**src/rtl/tmux_pkg.sv**
```systemverilog
// Shared types and helpers for the temporal N-way multiplexer.
package tmux_pkg;

  // Widest gamma count (256 clocks) and widest channel index (32 channels).
  localparam int TMUX_TW_MAX    = 8;
  localparam int TMUX_IDX_W_MAX = 5;

  // Gamma-cycle arrival time at its widest.
  typedef logic [TMUX_TW_MAX-1:0] gtime_t;

  // Index of the lowest set bit. Returns 0 for an all-zero vector; callers
  // only use the result when at least one bit is set.
  function automatic int lowest_set(input logic [31:0] v);
    int idx;
    idx = 0;
    for (int i = 31; i >= 0; i--) begin
      if (v[i]) idx = i;
    end
    return idx;
  endfunction

endpackage

```
**src/rtl/edge_timestamp.sv**
```systemverilog
// One temporal line: rising-edge detect, first-arrival timestamp and arrived flag.
module edge_timestamp
  import tmux_pkg::*;
#(
  parameter int TW = 4
) (
  input  logic          clk,
  input  logic          grst,
  input  logic          i_line,
  input  logic          i_en,     // edges may be captured at this gcnt
  input  logic          i_clr,    // gamma boundary: forget this cycle's arrival
  input  logic [TW-1:0] i_gcnt,
  output logic          o_arrived,
  output logic [TW-1:0] o_time
);

  logic          r_prev;
  logic          r_arrived;
  logic [TW-1:0] r_time;
  logic          w_set;

  // Only the first edge of a gamma cycle is kept; later edges are ignored.
  assign w_set = i_line & ~r_prev & i_en & ~r_arrived;

  // Previous sample always tracks the line; the arrival capture wins over the boundary clear.
  always_ff @(posedge clk or posedge grst) begin
    if (grst) begin
      r_prev    <= 1'b0;
      r_arrived <= 1'b0;
      r_time    <= '0;
    end else begin
      r_prev <= i_line;
      if (w_set) begin
        r_arrived <= 1'b1;
        r_time    <= i_gcnt;
      end else if (i_clr) begin
        r_arrived <= 1'b0;
      end
    end
  end

  assign o_arrived = r_arrived;
  assign o_time    = r_time;

endmodule

```
**src/rtl/temporal_mux_n.sv**
```systemverilog
// Temporal N-way multiplexer: each channel whose first edge in the gamma
// cycle coincides with the select line's first edge drives its y bit.
// Optional macro TMUX_PULSE_OUT_EN turns y into PULSE_WIDTH-clock pulses.
module temporal_mux_n
  import tmux_pkg::*;
#(
  parameter int NUM_INPUTS        = 4,
  parameter int GAMMA_CYCLE_WIDTH = 16,
  parameter int PULSE_WIDTH       = 8
) (
  input  logic                          clk,
  input  logic                          grst,
  input  logic [NUM_INPUTS-1:0]         inputs,
  input  logic                          select_line,
  output logic [NUM_INPUTS-1:0]         y,
  output logic                          match_valid,
  output logic [$clog2(NUM_INPUTS)-1:0] match_idx,
  output logic                          gamma_start
);

  localparam int TW = $clog2(GAMMA_CYCLE_WIDTH);
  localparam int IW = $clog2(NUM_INPUTS);

  logic                           r_started;
  logic [TW-1:0]                  r_gcnt;
  logic                           w_wrap;
  logic                           w_en;

  logic [NUM_INPUTS-1:0]          w_arr;
  logic [NUM_INPUTS-1:0][TW-1:0]  w_time;
  logic                           w_sel_arr;
  logic [TW-1:0]                  w_sel_time;

  logic [NUM_INPUTS-1:0]          w_match;
  logic [NUM_INPUTS-1:0]          w_hit_next;
  logic [31:0]                    w_hit_ext;
  logic [NUM_INPUTS-1:0]          r_hit;
  logic                           r_mv;
  logic [IW-1:0]                  r_idx;

  // The edge on which gcnt == GAMMA_CYCLE_WIDTH-1 is the boundary.
  assign w_wrap = r_started && (r_gcnt == TW'(GAMMA_CYCLE_WIDTH - 1));
  // Edges this late could not finish a match before the boundary.
  assign w_en   = r_started && (r_gcnt < TW'(GAMMA_CYCLE_WIDTH - 2));

  // Gamma counter; the first edge after reset opens cycle 0 without counting.
  always_ff @(posedge clk or posedge grst) begin
    if (grst) begin
      r_started <= 1'b0;
      r_gcnt    <= '0;
    end else if (!r_started) begin
      r_started <= 1'b1;
    end else begin
      r_gcnt <= r_gcnt + 1'b1;
    end
  end

  assign gamma_start = r_started && (r_gcnt == '0);

  for (genvar gi = 0; gi < NUM_INPUTS; gi++) begin : g_ch
    edge_timestamp #(.TW(TW)) u_ch (
      .clk       (clk),
      .grst      (grst),
      .i_line    (inputs[gi]),
      .i_en      (w_en),
      .i_clr     (w_wrap),
      .i_gcnt    (r_gcnt),
      .o_arrived (w_arr[gi]),
      .o_time    (w_time[gi])
    );
  end

  edge_timestamp #(.TW(TW)) u_sel (
    .clk       (clk),
    .grst      (grst),
    .i_line    (select_line),
    .i_en      (w_en),
    .i_clr     (w_wrap),
    .i_gcnt    (r_gcnt),
    .o_arrived (w_sel_arr),
    .o_time    (w_sel_time)
  );

  // Channel matches need both arrivals; a missing arrival never matches.
  always_comb begin
    w_match = '0;
    for (int i = 0; i < NUM_INPUTS; i++) begin
      w_match[i] = w_arr[i] & w_sel_arr & (w_time[i] == w_sel_time);
    end
    w_hit_next = w_wrap ? '0 : (r_hit | w_match);
    w_hit_ext  = '0;
    w_hit_ext[NUM_INPUTS-1:0] = w_hit_next;
  end

  // Sticky match state; index captured on the first match of the cycle.
  always_ff @(posedge clk or posedge grst) begin
    if (grst) begin
      r_hit <= '0;
      r_mv  <= 1'b0;
      r_idx <= '0;
    end else begin
      r_hit <= w_hit_next;
      r_mv  <= |w_hit_next;
      if (w_wrap)
        r_idx <= '0;
      else if (!r_mv && (|w_hit_next))
        r_idx <= IW'(lowest_set(w_hit_ext));
    end
  end

  assign match_valid = r_mv;
  assign match_idx   = r_idx;

`ifdef TMUX_PULSE_OUT_EN
  localparam int PCW = $clog2(PULSE_WIDTH + 1);

  logic [NUM_INPUTS-1:0][PCW-1:0] r_pcnt;
  logic [NUM_INPUTS-1:0]          r_pulse;

  // Per-channel pulse: starts on the new match, ends after PULSE_WIDTH clocks or at the boundary.
  always_ff @(posedge clk or posedge grst) begin
    if (grst) begin
      r_pcnt  <= '0;
      r_pulse <= '0;
    end else begin
      for (int i = 0; i < NUM_INPUTS; i++) begin
        if (w_wrap) begin
          r_pulse[i] <= 1'b0;
          r_pcnt[i]  <= '0;
        end else if (w_hit_next[i] && !r_hit[i]) begin
          r_pulse[i] <= 1'b1;
          r_pcnt[i]  <= PCW'(1);
        end else if (r_pulse[i]) begin
          if (r_pcnt[i] == PCW'(PULSE_WIDTH))
            r_pulse[i] <= 1'b0;
          else
            r_pcnt[i] <= r_pcnt[i] + 1'b1;
        end
      end
    end
  end

  assign y = r_pulse;
`else
  assign y = r_hit;
`endif

endmodule

```
**config.mk**
```make
export PLATFORM = asap7
export DESIGN_NAME = temporal_mux_n
export DESIGN_NICKNAME = d
export VERILOG_FILES = /design/src/rtl/tmux_pkg.sv /design/src/rtl/edge_timestamp.sv /design/src/rtl/temporal_mux_n.sv
export SDC_FILE = /design/constraint.sdc
export NUM_CORES = 1
export LEC_CHECK = 0
export BUFFER_PORTS_ARGS = -buffer_cell BUFx4_ASAP7_75t_R
export CAP_MARGIN = 10
export CORE_MARGIN = 0.75
export CORE_UTILIZATION = 25
export CORNER = WC
export DETAILED_ROUTE_END_ITERATION = 6
export SYNTH_ARGS = -nofsm -noshare
export SYNTH_HDL_FRONTEND = slang
export SYNTH_SLANG_ARGS = --single-unit
```
**constraint.sdc**
```tcl
# times in ps, capacitances in fF
create_clock -name clk -period 710 [get_ports clk]
set_clock_uncertainty 5 [all_clocks]
set_input_delay 106.5 -clock clk [delete_from_list [all_inputs] [get_ports clk]]
set_output_delay 106.5 -clock clk [all_outputs]
set_load 1 [all_outputs]
```
**asap7_excerpts/config.mk**
```make
# Excerpt of asap7/config.mk
# A value set with ?= is a default, which the design's own settings replace.
export DONT_USE_CELLS          = *x1p*_ASAP7* *xp*_ASAP7*
export DONT_USE_CELLS          += SDF* ICG*
export IO_PLACER_H             ?= M4
export IO_PLACER_V             ?= M5
export PLACE_DENSITY ?= 0.60
export MIN_ROUTING_LAYER       ?= M2
export MIN_CLK_ROUTING_LAYER   ?= M4
export MAX_ROUTING_LAYER       ?= M7
```
**asap7_excerpts/tech.lef**
```lef
# Excerpt of asap7/lef/asap7_tech_1x_201209.lef
LAYER M1
  TYPE ROUTING ;
  DIRECTION VERTICAL ;
  PITCH 0.036 ;
  WIDTH 0.018 ;
END M1
LAYER M2
  TYPE ROUTING ;
  DIRECTION HORIZONTAL ;
  WIDTH 0.018 ;
  PITCH 0.045 0.036 ;
END M2
LAYER M3
  TYPE ROUTING ;
  DIRECTION VERTICAL ;
  PITCH 0.036 ;
  WIDTH 0.018 ;
END M3
LAYER M4
  TYPE ROUTING ;
  DIRECTION HORIZONTAL ;
  PITCH 0.048 ;
  WIDTH 0.024 ;
END M4
LAYER M5
  TYPE ROUTING ;
  DIRECTION VERTICAL ;
  PITCH 0.048 ;
  WIDTH 0.024 ;
END M5
LAYER M6
  TYPE ROUTING ;
  DIRECTION HORIZONTAL ;
  PITCH 0.064 ;
  WIDTH 0.032 ;
END M6
LAYER M7
  TYPE ROUTING ;
  DIRECTION VERTICAL ;
  PITCH 0.064 ;
  WIDTH 0.032 ;
  TYPE ROUTING ;
  DIRECTION VERTICAL ;
END M7
# Excerpt of asap7/lef/asap7sc7p5t_28_R_1x_220121a.lef
SITE asap7sc7p5t
  CLASS CORE ;
  SIZE 0.054 BY 0.270 ;
END asap7sc7p5t
```
**asap7_excerpts/setRC.tcl**
```tcl
# Excerpt of asap7/setRC.tcl
# Resistance in kohm and capacitance in fF, per um of wire. Final timing uses extracted values instead.
set_layer_rc -layer M2 -resistance 4.62311E-02 -capacitance 1.84542E-01
set_layer_rc -layer M3 -resistance 3.63251E-02 -capacitance 1.53955E-01
set_layer_rc -layer M4 -resistance 2.03083E-02 -capacitance 1.89434E-01
set_layer_rc -layer M5 -resistance 1.93005E-02 -capacitance 1.71593E-01
set_layer_rc -layer M6 -resistance 1.18619E-02 -capacitance 1.76146E-01
set_layer_rc -layer M7 -resistance 1.25311E-02 -capacitance 1.47030E-01
set_wire_rc -signal -resistance 3.23151E-02 -capacitance 1.73323E-01
set_wire_rc -clock -resistance 5.13971E-02 -capacitance 1.44549E-01
```
**asap7_excerpts/cells.lib**
```liberty
/* Parts of the Liberty data used for synthesis and timing (excerpt, values as in the source).
   Cells: for some kinds of gate, the type with the most instances after synthesis. It also covers
   part of the worst setup path after synthesis. Some of that path's arcs have their delay table, in
   full. Where several tables fit an arc's edges, the slowest sets its delay; tables that set no
   delay on this path are left out. Units and nominal conditions, the same in each file, are given
   once. Everything else is left out. */
/* asap7/lib/NLDM/asap7sc7p5t_AO_RVT_SS_nldm_211120.lib.gz */
library (asap7sc7p5t_AO_RVT_SS_nldm_211120) {
  delay_model : table_lookup;
  capacitive_load_unit (1,ff);
  leakage_power_unit : "1pW";
  time_unit : "1ps";
  voltage_unit : "1V";
  nom_temperature : 100;
  nom_voltage : 0.63;
  operating_conditions (PVT_0P63V_100C) {
    process : 1;
    temperature : 100;
    voltage : 0.63;
  }
  lu_table_template (delay_template_7x7_x1) {
    variable_1 : input_net_transition;
    variable_2 : total_output_net_capacitance;
  }
  cell (AO33x2_ASAP7_75t_R) {
    area : 0.1458;
    pin (Y) {
      direction : output;
      function : "(A1 * A2 * A3) + (B1 * B2 * B3)";
      max_capacitance : 92.16;
      timing () {
        related_pin : "B3";
        timing_sense : positive_unate;
        timing_type : combinational;
        when : "(A1 * A2 * !A3 * B1 * B2)";
        cell_rise (delay_template_7x7_x1) {
          index_1 ("5, 10, 20, 40, 80, 160, 320");
          index_2 ("1.44, 2.88, 5.76, 11.52, 23.04, 46.08, 92.16");
          values ( \
            "42.896, 50.0543, 61.7194, 81.8622, 119.529, 193.571, 341.165", \
            "44.1236, 51.2812, 62.9489, 83.0888, 120.758, 194.796, 342.397", \
            "46.2302, 53.3831, 65.0508, 85.1891, 122.866, 196.908, 344.508", \
            "50.1089, 57.1693, 68.8976, 88.9728, 126.681, 200.722, 348.346", \
            "56.8253, 64.1084, 75.8844, 96.1233, 133.84, 207.892, 355.502", \
            "67.225, 74.8034, 86.9321, 107.523, 145.584, 219.669, 367.178", \
            "82.1041, 90.26, 102.939, 124.111, 162.339, 236.669, 384.336" \
          );
        }
      }
    }
    pin (A1) {
      direction : input;
      capacitance : 0.457158;
    }
    pin (A2) {
      direction : input;
      capacitance : 0.395074;
    }
    pin (A3) {
      direction : input;
      capacitance : 0.428775;
    }
    pin (B1) {
      direction : input;
      capacitance : 0.49015;
    }
    pin (B2) {
      direction : input;
      capacitance : 0.432394;
    }
    pin (B3) {
      direction : input;
      capacitance : 0.453133;
    }
  }
  cell (AOI21x1_ASAP7_75t_R) {
    area : 0.11664;
    leakage_power () {
      value : 1808.77;
    }
    pin (Y) {
      direction : output;
      function : "(!A1 * !B) + (!A2 * !B)";
      max_capacitance : 23.04;
    }
    pin (A1) {
      direction : input;
      capacitance : 1.02945;
    }
    pin (A2) {
      direction : input;
      capacitance : 0.885352;
    }
    pin (B) {
      direction : input;
      capacitance : 1.06635;
    }
  }
}
/* asap7/lib/NLDM/asap7sc7p5t_INVBUF_RVT_SS_nldm_220122.lib.gz */
library (asap7sc7p5t_INVBUF_RVT_SS_nldm_211120) {
  cell (INVx1_ASAP7_75t_R) {
    area : 0.04374;
    leakage_power () {
      value : 707.158;
    }
    pin (Y) {
      direction : output;
      function : "!A";
      max_capacitance : 46.08;
    }
    pin (A) {
      direction : input;
      capacitance : 0.578766;
    }
  }
}
/* asap7/lib/NLDM/asap7sc7p5t_SEQ_RVT_SS_nldm_220123.lib */
library (asap7sc7p5t_SEQ_RVT_SS_nldm_220123) {
  cell (DFFASRHQNx1_ASAP7_75t_R) {
    area : 0.37908;
    leakage_power () {
      value : 4004.39;
    }
    pin (QN) {
      direction : output;
      function : "IQN";
      max_capacitance : 46.08;
    }
    pin (CLK) {
      direction : input;
      capacitance : 0.433982;
    }
    pin (D) {
      direction : input;
      capacitance : 0.527811;
    }
    pin (RESETN) {
      direction : input;
      capacitance : 0.704025;
    }
    pin (SETN) {
      direction : input;
      capacitance : 1.02641;
    }
    ff (IQN,IQNN) {
      clear : "!SETN";
      clocked_on : "CLK";
      next_state : "!D";
      preset : "!RESETN";
    }
  }
}
/* asap7/lib/NLDM/asap7sc7p5t_SIMPLE_RVT_SS_nldm_211120.lib.gz */
library (asap7sc7p5t_SIMPLE_RVT_SS_nldm_211120) {
  lu_table_template (delay_template_7x7_x1) {
    variable_1 : input_net_transition;
    variable_2 : total_output_net_capacitance;
  }
  cell (AND2x2_ASAP7_75t_R) {
    area : 0.08748;
    pin (Y) {
      direction : output;
      function : "(A * B)";
      max_capacitance : 92.16;
      timing () {
        related_pin : "B";
        timing_sense : positive_unate;
        timing_type : combinational;
        cell_rise (delay_template_7x7_x1) {
          index_1 ("5, 10, 20, 40, 80, 160, 320");
          index_2 ("1.44, 2.88, 5.76, 11.52, 23.04, 46.08, 92.16");
          values ( \
            "27.9971, 33.6814, 43.6938, 62.556, 99.6417, 173.513, 321.044", \
            "29.6422, 35.3243, 45.3045, 64.2141, 101.282, 175.126, 322.664", \
            "32.8624, 38.5289, 48.544, 67.4141, 104.511, 178.392, 325.949", \
            "39.1545, 44.7979, 54.791, 73.6516, 110.788, 184.788, 332.309", \
            "48.3686, 54.1786, 64.3634, 83.3068, 120.4, 194.307, 341.884", \
            "61.0362, 67.081, 77.093, 96.362, 133.583, 207.427, 354.98", \
            "77.367, 84.0879, 94.6544, 113.627, 150.68, 225.064, 372.528" \
          );
        }
      }
    }
    pin (A) {
      direction : input;
      capacitance : 0.447496;
    }
    pin (B) {
      direction : input;
      capacitance : 0.490388;
    }
  }
  cell (AND3x1_ASAP7_75t_R) {
    area : 0.08748;
    leakage_power () {
      value : 1507.8;
    }
    pin (Y) {
      direction : output;
      function : "(A * B * C)";
      max_capacitance : 46.08;
    }
    pin (A) {
      direction : input;
      capacitance : 0.548668;
    }
    pin (B) {
      direction : input;
      capacitance : 0.511133;
    }
    pin (C) {
      direction : input;
      capacitance : 0.510343;
    }
  }
  cell (XOR2x2_ASAP7_75t_R) {
    area : 0.16038;
    leakage_power () {
      value : 3291.53;
    }
    pin (Y) {
      direction : output;
      function : "(A * !B) + (!A * B)";
      max_capacitance : 92.16;
    }
    pin (A) {
      direction : input;
      capacitance : 0.847255;
    }
    pin (B) {
      direction : input;
      capacitance : 0.901156;
    }
  }
}
```
; ---- The excerpt's cells in the synthesized netlist
[synth_cell_usage]
columns = cell_type, count, total_area_um2
row1 = DFFASRHQNx1, 42, 15.921
row2 = AND3x1, 21, 1.837
row3 = INVx1, 19, 0.831
row4 = AOI21x1, 15, 1.750
row5 = XOR2x2, 10, 1.604
row6 = AND2x2, 5, 0.437
row7 = AO33x2, 1, 0.146
row8 = types not in the excerpt (23), 57, 6.765
row9 = total, 170, 29.291

; ---- Worst setup path after synthesis, arc by arc
; Ideal clock, no wire load.
[synth_launch]
path_type = reg-to-reg
launch_clk_at_ps = 0.0
[synth_arcs]
columns = cell_type, arc, edges, input_transition_ps, load_fF, arc_delay_ps, out_arrival_ps
row1 = DFFASRHQNx1, CLK -> QN, rise -> fall, 0.0, 1.12, 83.7, 83.7
row2 = BUFx6f, A -> Y, fall -> fall, 40.5, 5.70, 39.1, 122.8
row3 = OR4x1, C -> Y, fall -> fall, 17.5, 3.30, 77.1, 199.9
row4 = NOR2x2, B -> Y, fall -> rise, 48.8, 6.10, 40.6, 240.5
row5 = OR2x2, B -> Y, rise -> rise, 56.5, 1.85, 43.7, 284.2
row6 = OA22x2, B1 -> Y, rise -> rise, 21.2, 3.06, 42.9, 327.1
row7 = AND2x2, B -> Y, rise -> rise, 30.6, 0.45, 32.3, 359.5
row8 = AO33x2, B3 -> Y, rise -> rise, 12.2, 0.53, 40.1, 399.5
[synth_path_end]
arrival_ps = 399.5
required_time_ps = 669.2
slack_ps = 269.7

==> qor.txt <==
vias in the first global route = 1672
final weighted congestion of routability-driven global placement = 0.5525
first-pass GRT wire length = 869 µm
final critical path time including I/O delays and setup = 558.4 ps
Max FO, Critical Path = 12
RSZ-0062 raised after global routing = no
smallest hold slack = 28.46 ps
internal reg-to-reg setup slack = 217 ps
DRT iter0 DRCs = 72
relative area change from synthesis to final layout = 21.01%
number of standard-cell rows in the floorplan = 39
max-cap viol count = 0
setup_tns = 0 ps
clock transition time at the flip-flop clock pins of the worst setup and hold paths = 37 ps
Cell variety after synth = 30
wirelength, routed = 535 µm
achievable frequency = 1.791 GHz
detailed-router iteration count before antenna repair = 4
crit end category = primary output
Cells after DPL = 301
hold-critical path endpoint = g_ch[0].u_ch.r_prev
Synth Warn # = 1
DIE AREA = 151.9 µm²
reg-to-reg endpoint = match_idx[1]
DR vias/cell = 5.929
startpoint of the worst hold path = inputs[0]
sequential cell area fraction in the yosys report = 0.5436
combined area of the multi-input logic cells = 12.06 µm²
number of placed I/O pins = 15
worst slack at placement = 221.5 ps
floorplan die width = 12.32 µm
post-synthesis instance total = 170
crit path cell chain = INVx1 -> AND2x2 -> AND4x1 -> BUFx4
height of the chip = 12.32 µm
number of port buffers = 14
post-DP HPWL = 395.1 µm
worst hold path type = input pin to flop
final count of pins violating max slew = 0
final number of hold-violating endpoints = 0
synthesis-stage register bit count = 42
aggregate global-route resource usage = 0.04541
Post-Synthesis Cell Area = 29.29 µm²
Clock Latency Late Sink = 81 ps
total power draw = 0.2393 mW
number of buffers inserted to repair setup after CTS = 0
worst ir drop on vdd = 0.002192 V
power density relative to cell area = 6750 nW/µm²
combined buffer and inverter count along the critical path = 2
Worst Slack Setup Final = 151.6 ps
pin count of the biggest net entering global routing = 25
CTS tree = done
maximum clock insertion buffer count = 2
combined flip-flop and latch cell area = 15.92 µm²
area of the core = 113.7 µm²
clock net sink count = 42
Post-route DRC = 0
Inserted Clock Buffers = 5
final antenna-violating net count = 0
Data required, critical path = 599 ps
Hold Path Stages = 1
Worst path max stage delay = 121 ps
buffer type at the clock tree root = BUFx4
share of layout cells above drive strength 1 = 0.2165
count of instances resized after the clock tree is built = 0
depth of the CTS H-tree = 2
static leakage = 286.9 nW
diodes inserted = 0
portion of the clock cycle consumed by the worst path in the final layout = 0.7864
r2r worst-path depth = 6
number of hold buffers added after cts = 0
starting density of the core = 0.2576
Slew headroom = 0.5038
type of the worst setup path = flop to primary output
fill count = 511
detailed-route wire length per cell = 1.731 µm
FF-to-FF Start = r_gcnt[1]
Crit path arrival time = 447 ps
Syn Area/Cell = 0.1723 µm²
run status = finished, final reports clean
slowest CP cell = DFFASRHQNx1
overall via count from detail_route = 1832
startpoint class of the critical path = flop
count of placed standard cells in the final layout, fillers left out = 309
final setup vio count = 0
Final #Nets = 237
worst-margin pin slew = 158.8 ps
dominant delay contributor by cell family on the critical path = simple AND/OR/NAND/NOR gates
global route overflow = 0
per-stage QoR:
step,utilization,instance area [µm²]
after detailed placement,0.3032,34.48
after global placement,0.3032,34.48
final,0.3117,35.44
after global routing,0.3117,35.44
after floorplan,-,31.13
after CTS,0.3117,35.44
cells by family (layout without fill, tap and decap cells):
group	after synthesis	count (layout)	synth area share
simple gates	51	51	0.1697
compound gates	42	42	0.1817
flops	42	42	0.5436
buf+inv	23	42	0.04331
xor+xnor	11	11	0.06023
other cells	1	43	0.001493
layout by cell type (no fill, tap or decap):
master       Yosys  routed
BUFx2            2       2
OAI22x1          1       1
NOR2x2           1       1
AND5x2           1       1
XOR2x2          10      10
OA22x2           2       2
NAND3x1          2       2
AO33x2           1       1
OA21x2           1       1
AND4x1           2       2
BUFx4            0      19
OR5x1            1       1
OA222x2          1       1
AOI211x1         2       2
OR4x1            3       3
BUFx8            0       1
OR3x1            5       5
DFFASRHQNx1     42      42
AO22x1           2       2
AOI21x1         15      15
XNOR2x2          1       1
TIEHIx1          1      43
NAND2x1          8       8
AND3x1          21      21
AO222x2          1       1
OAI21x1          6       6
BUFx10           0       1
AO21x1           4       4
OR2x2            2       2
INVx1           19      18
AND2x2           5       5
INVx2            0       1
AOI22x1          6       6
report_power, final:
group	total, mW	internal [mW]	switching, mW
logic	0.0875	0.0497	0.0377
registers	0.115	0.0873	0.0280
clock network	0.0364	0.0193	0.0170
total	0.239	0.156	0.0827
worst reg2reg max path, stage delays in order, from the launching register on:
cell and delay, ps:
DFFASRHQNx1 143, OR4x1 92, NOR2x2 49, OR2x2 53
OA22x2 46, AO21x1 35, AO33x2 44
routing by layer:
| metal | GRT usage | vias to the layer above | wire, µm |
|---|---|---|---|
| M2 | 0.1086 | 1073 | 218 |
| M5 | 0.01068 | 0 | 8 |
| M1 | - | 670 | - |
| M3 | 0.08859 | 79 | 268 |
| M4 | 0.01508 | 10 | 40 |
| M6 | 0 | 0 | 0 |
| M7 | 0 | - | 0 |
sequential cells by signal, indices dropped and copies added (netlist names):
register / cells
g_ch.u_ch.o_arrived: 4
g_ch.u_ch.o_time: 16
g_ch.u_ch.r_prev: 4
match_idx: 2
match_valid: 1
r_gcnt: 4
r_started: 1
u_sel.o_arrived: 1
u_sel.o_time: 4
u_sel.r_prev: 1
y: 4
Yosys cell counts:
master,instances,area share
AO33x2,1,0.0050
XOR2x2,10,0.055
OR4x1,3,0.010
AND2x2,5,0.015
TIEHIx1,1,0.0015
BUFx2,2,0.0050
AND4x1,2,0.0070
OR2x2,2,0.0060
NAND2x1,8,0.024
INVx1,19,0.028
OAI22x1,1,0.0050
AOI21x1,15,0.060
OA22x2,2,0.010
OR5x1,1,0.0040
AO22x1,2,0.0090
AOI211x1,2,0.012
AOI22x1,6,0.030
DFFASRHQNx1,42,0.54
XNOR2x2,1,0.0055
AO21x1,4,0.012
AO222x2,1,0.0060
NOR2x2,1,0.0050
OA21x2,1,0.0035
BUFx6f,2,0.010
OA222x2,1,0.0060
OAI21x1,6,0.024
OR3x1,5,0.015
NAND3x1,2,0.011
AND5x2,1,0.010
AND3x1,21,0.063
worst max-delay path by stage:
stage,start,endpoint,depth (start not counted)
floorplan,r_gcnt[1],match_idx[1],7
global placement,r_gcnt[0],match_idx[1],6
detailed placement,r_gcnt[0],match_idx[1],6
CTS,r_started,gamma_start,4
global route,r_started,gamma_start,4
finish,r_started,gamma_start,4
cell type report:
class | instances | area share
Tap cell | 78 | 0.06417
Sequential cell | 42 | 0.4492
Tie cell | 43 | 0.05306
Multi-Input combinational cell | 104 | 0.3402
Clock buffer | 8 | 0.02715
Timing Repair Buffer | 15 | 0.04237
Inverter | 19 | 0.02386
Power figures use the tool's default switching activity.
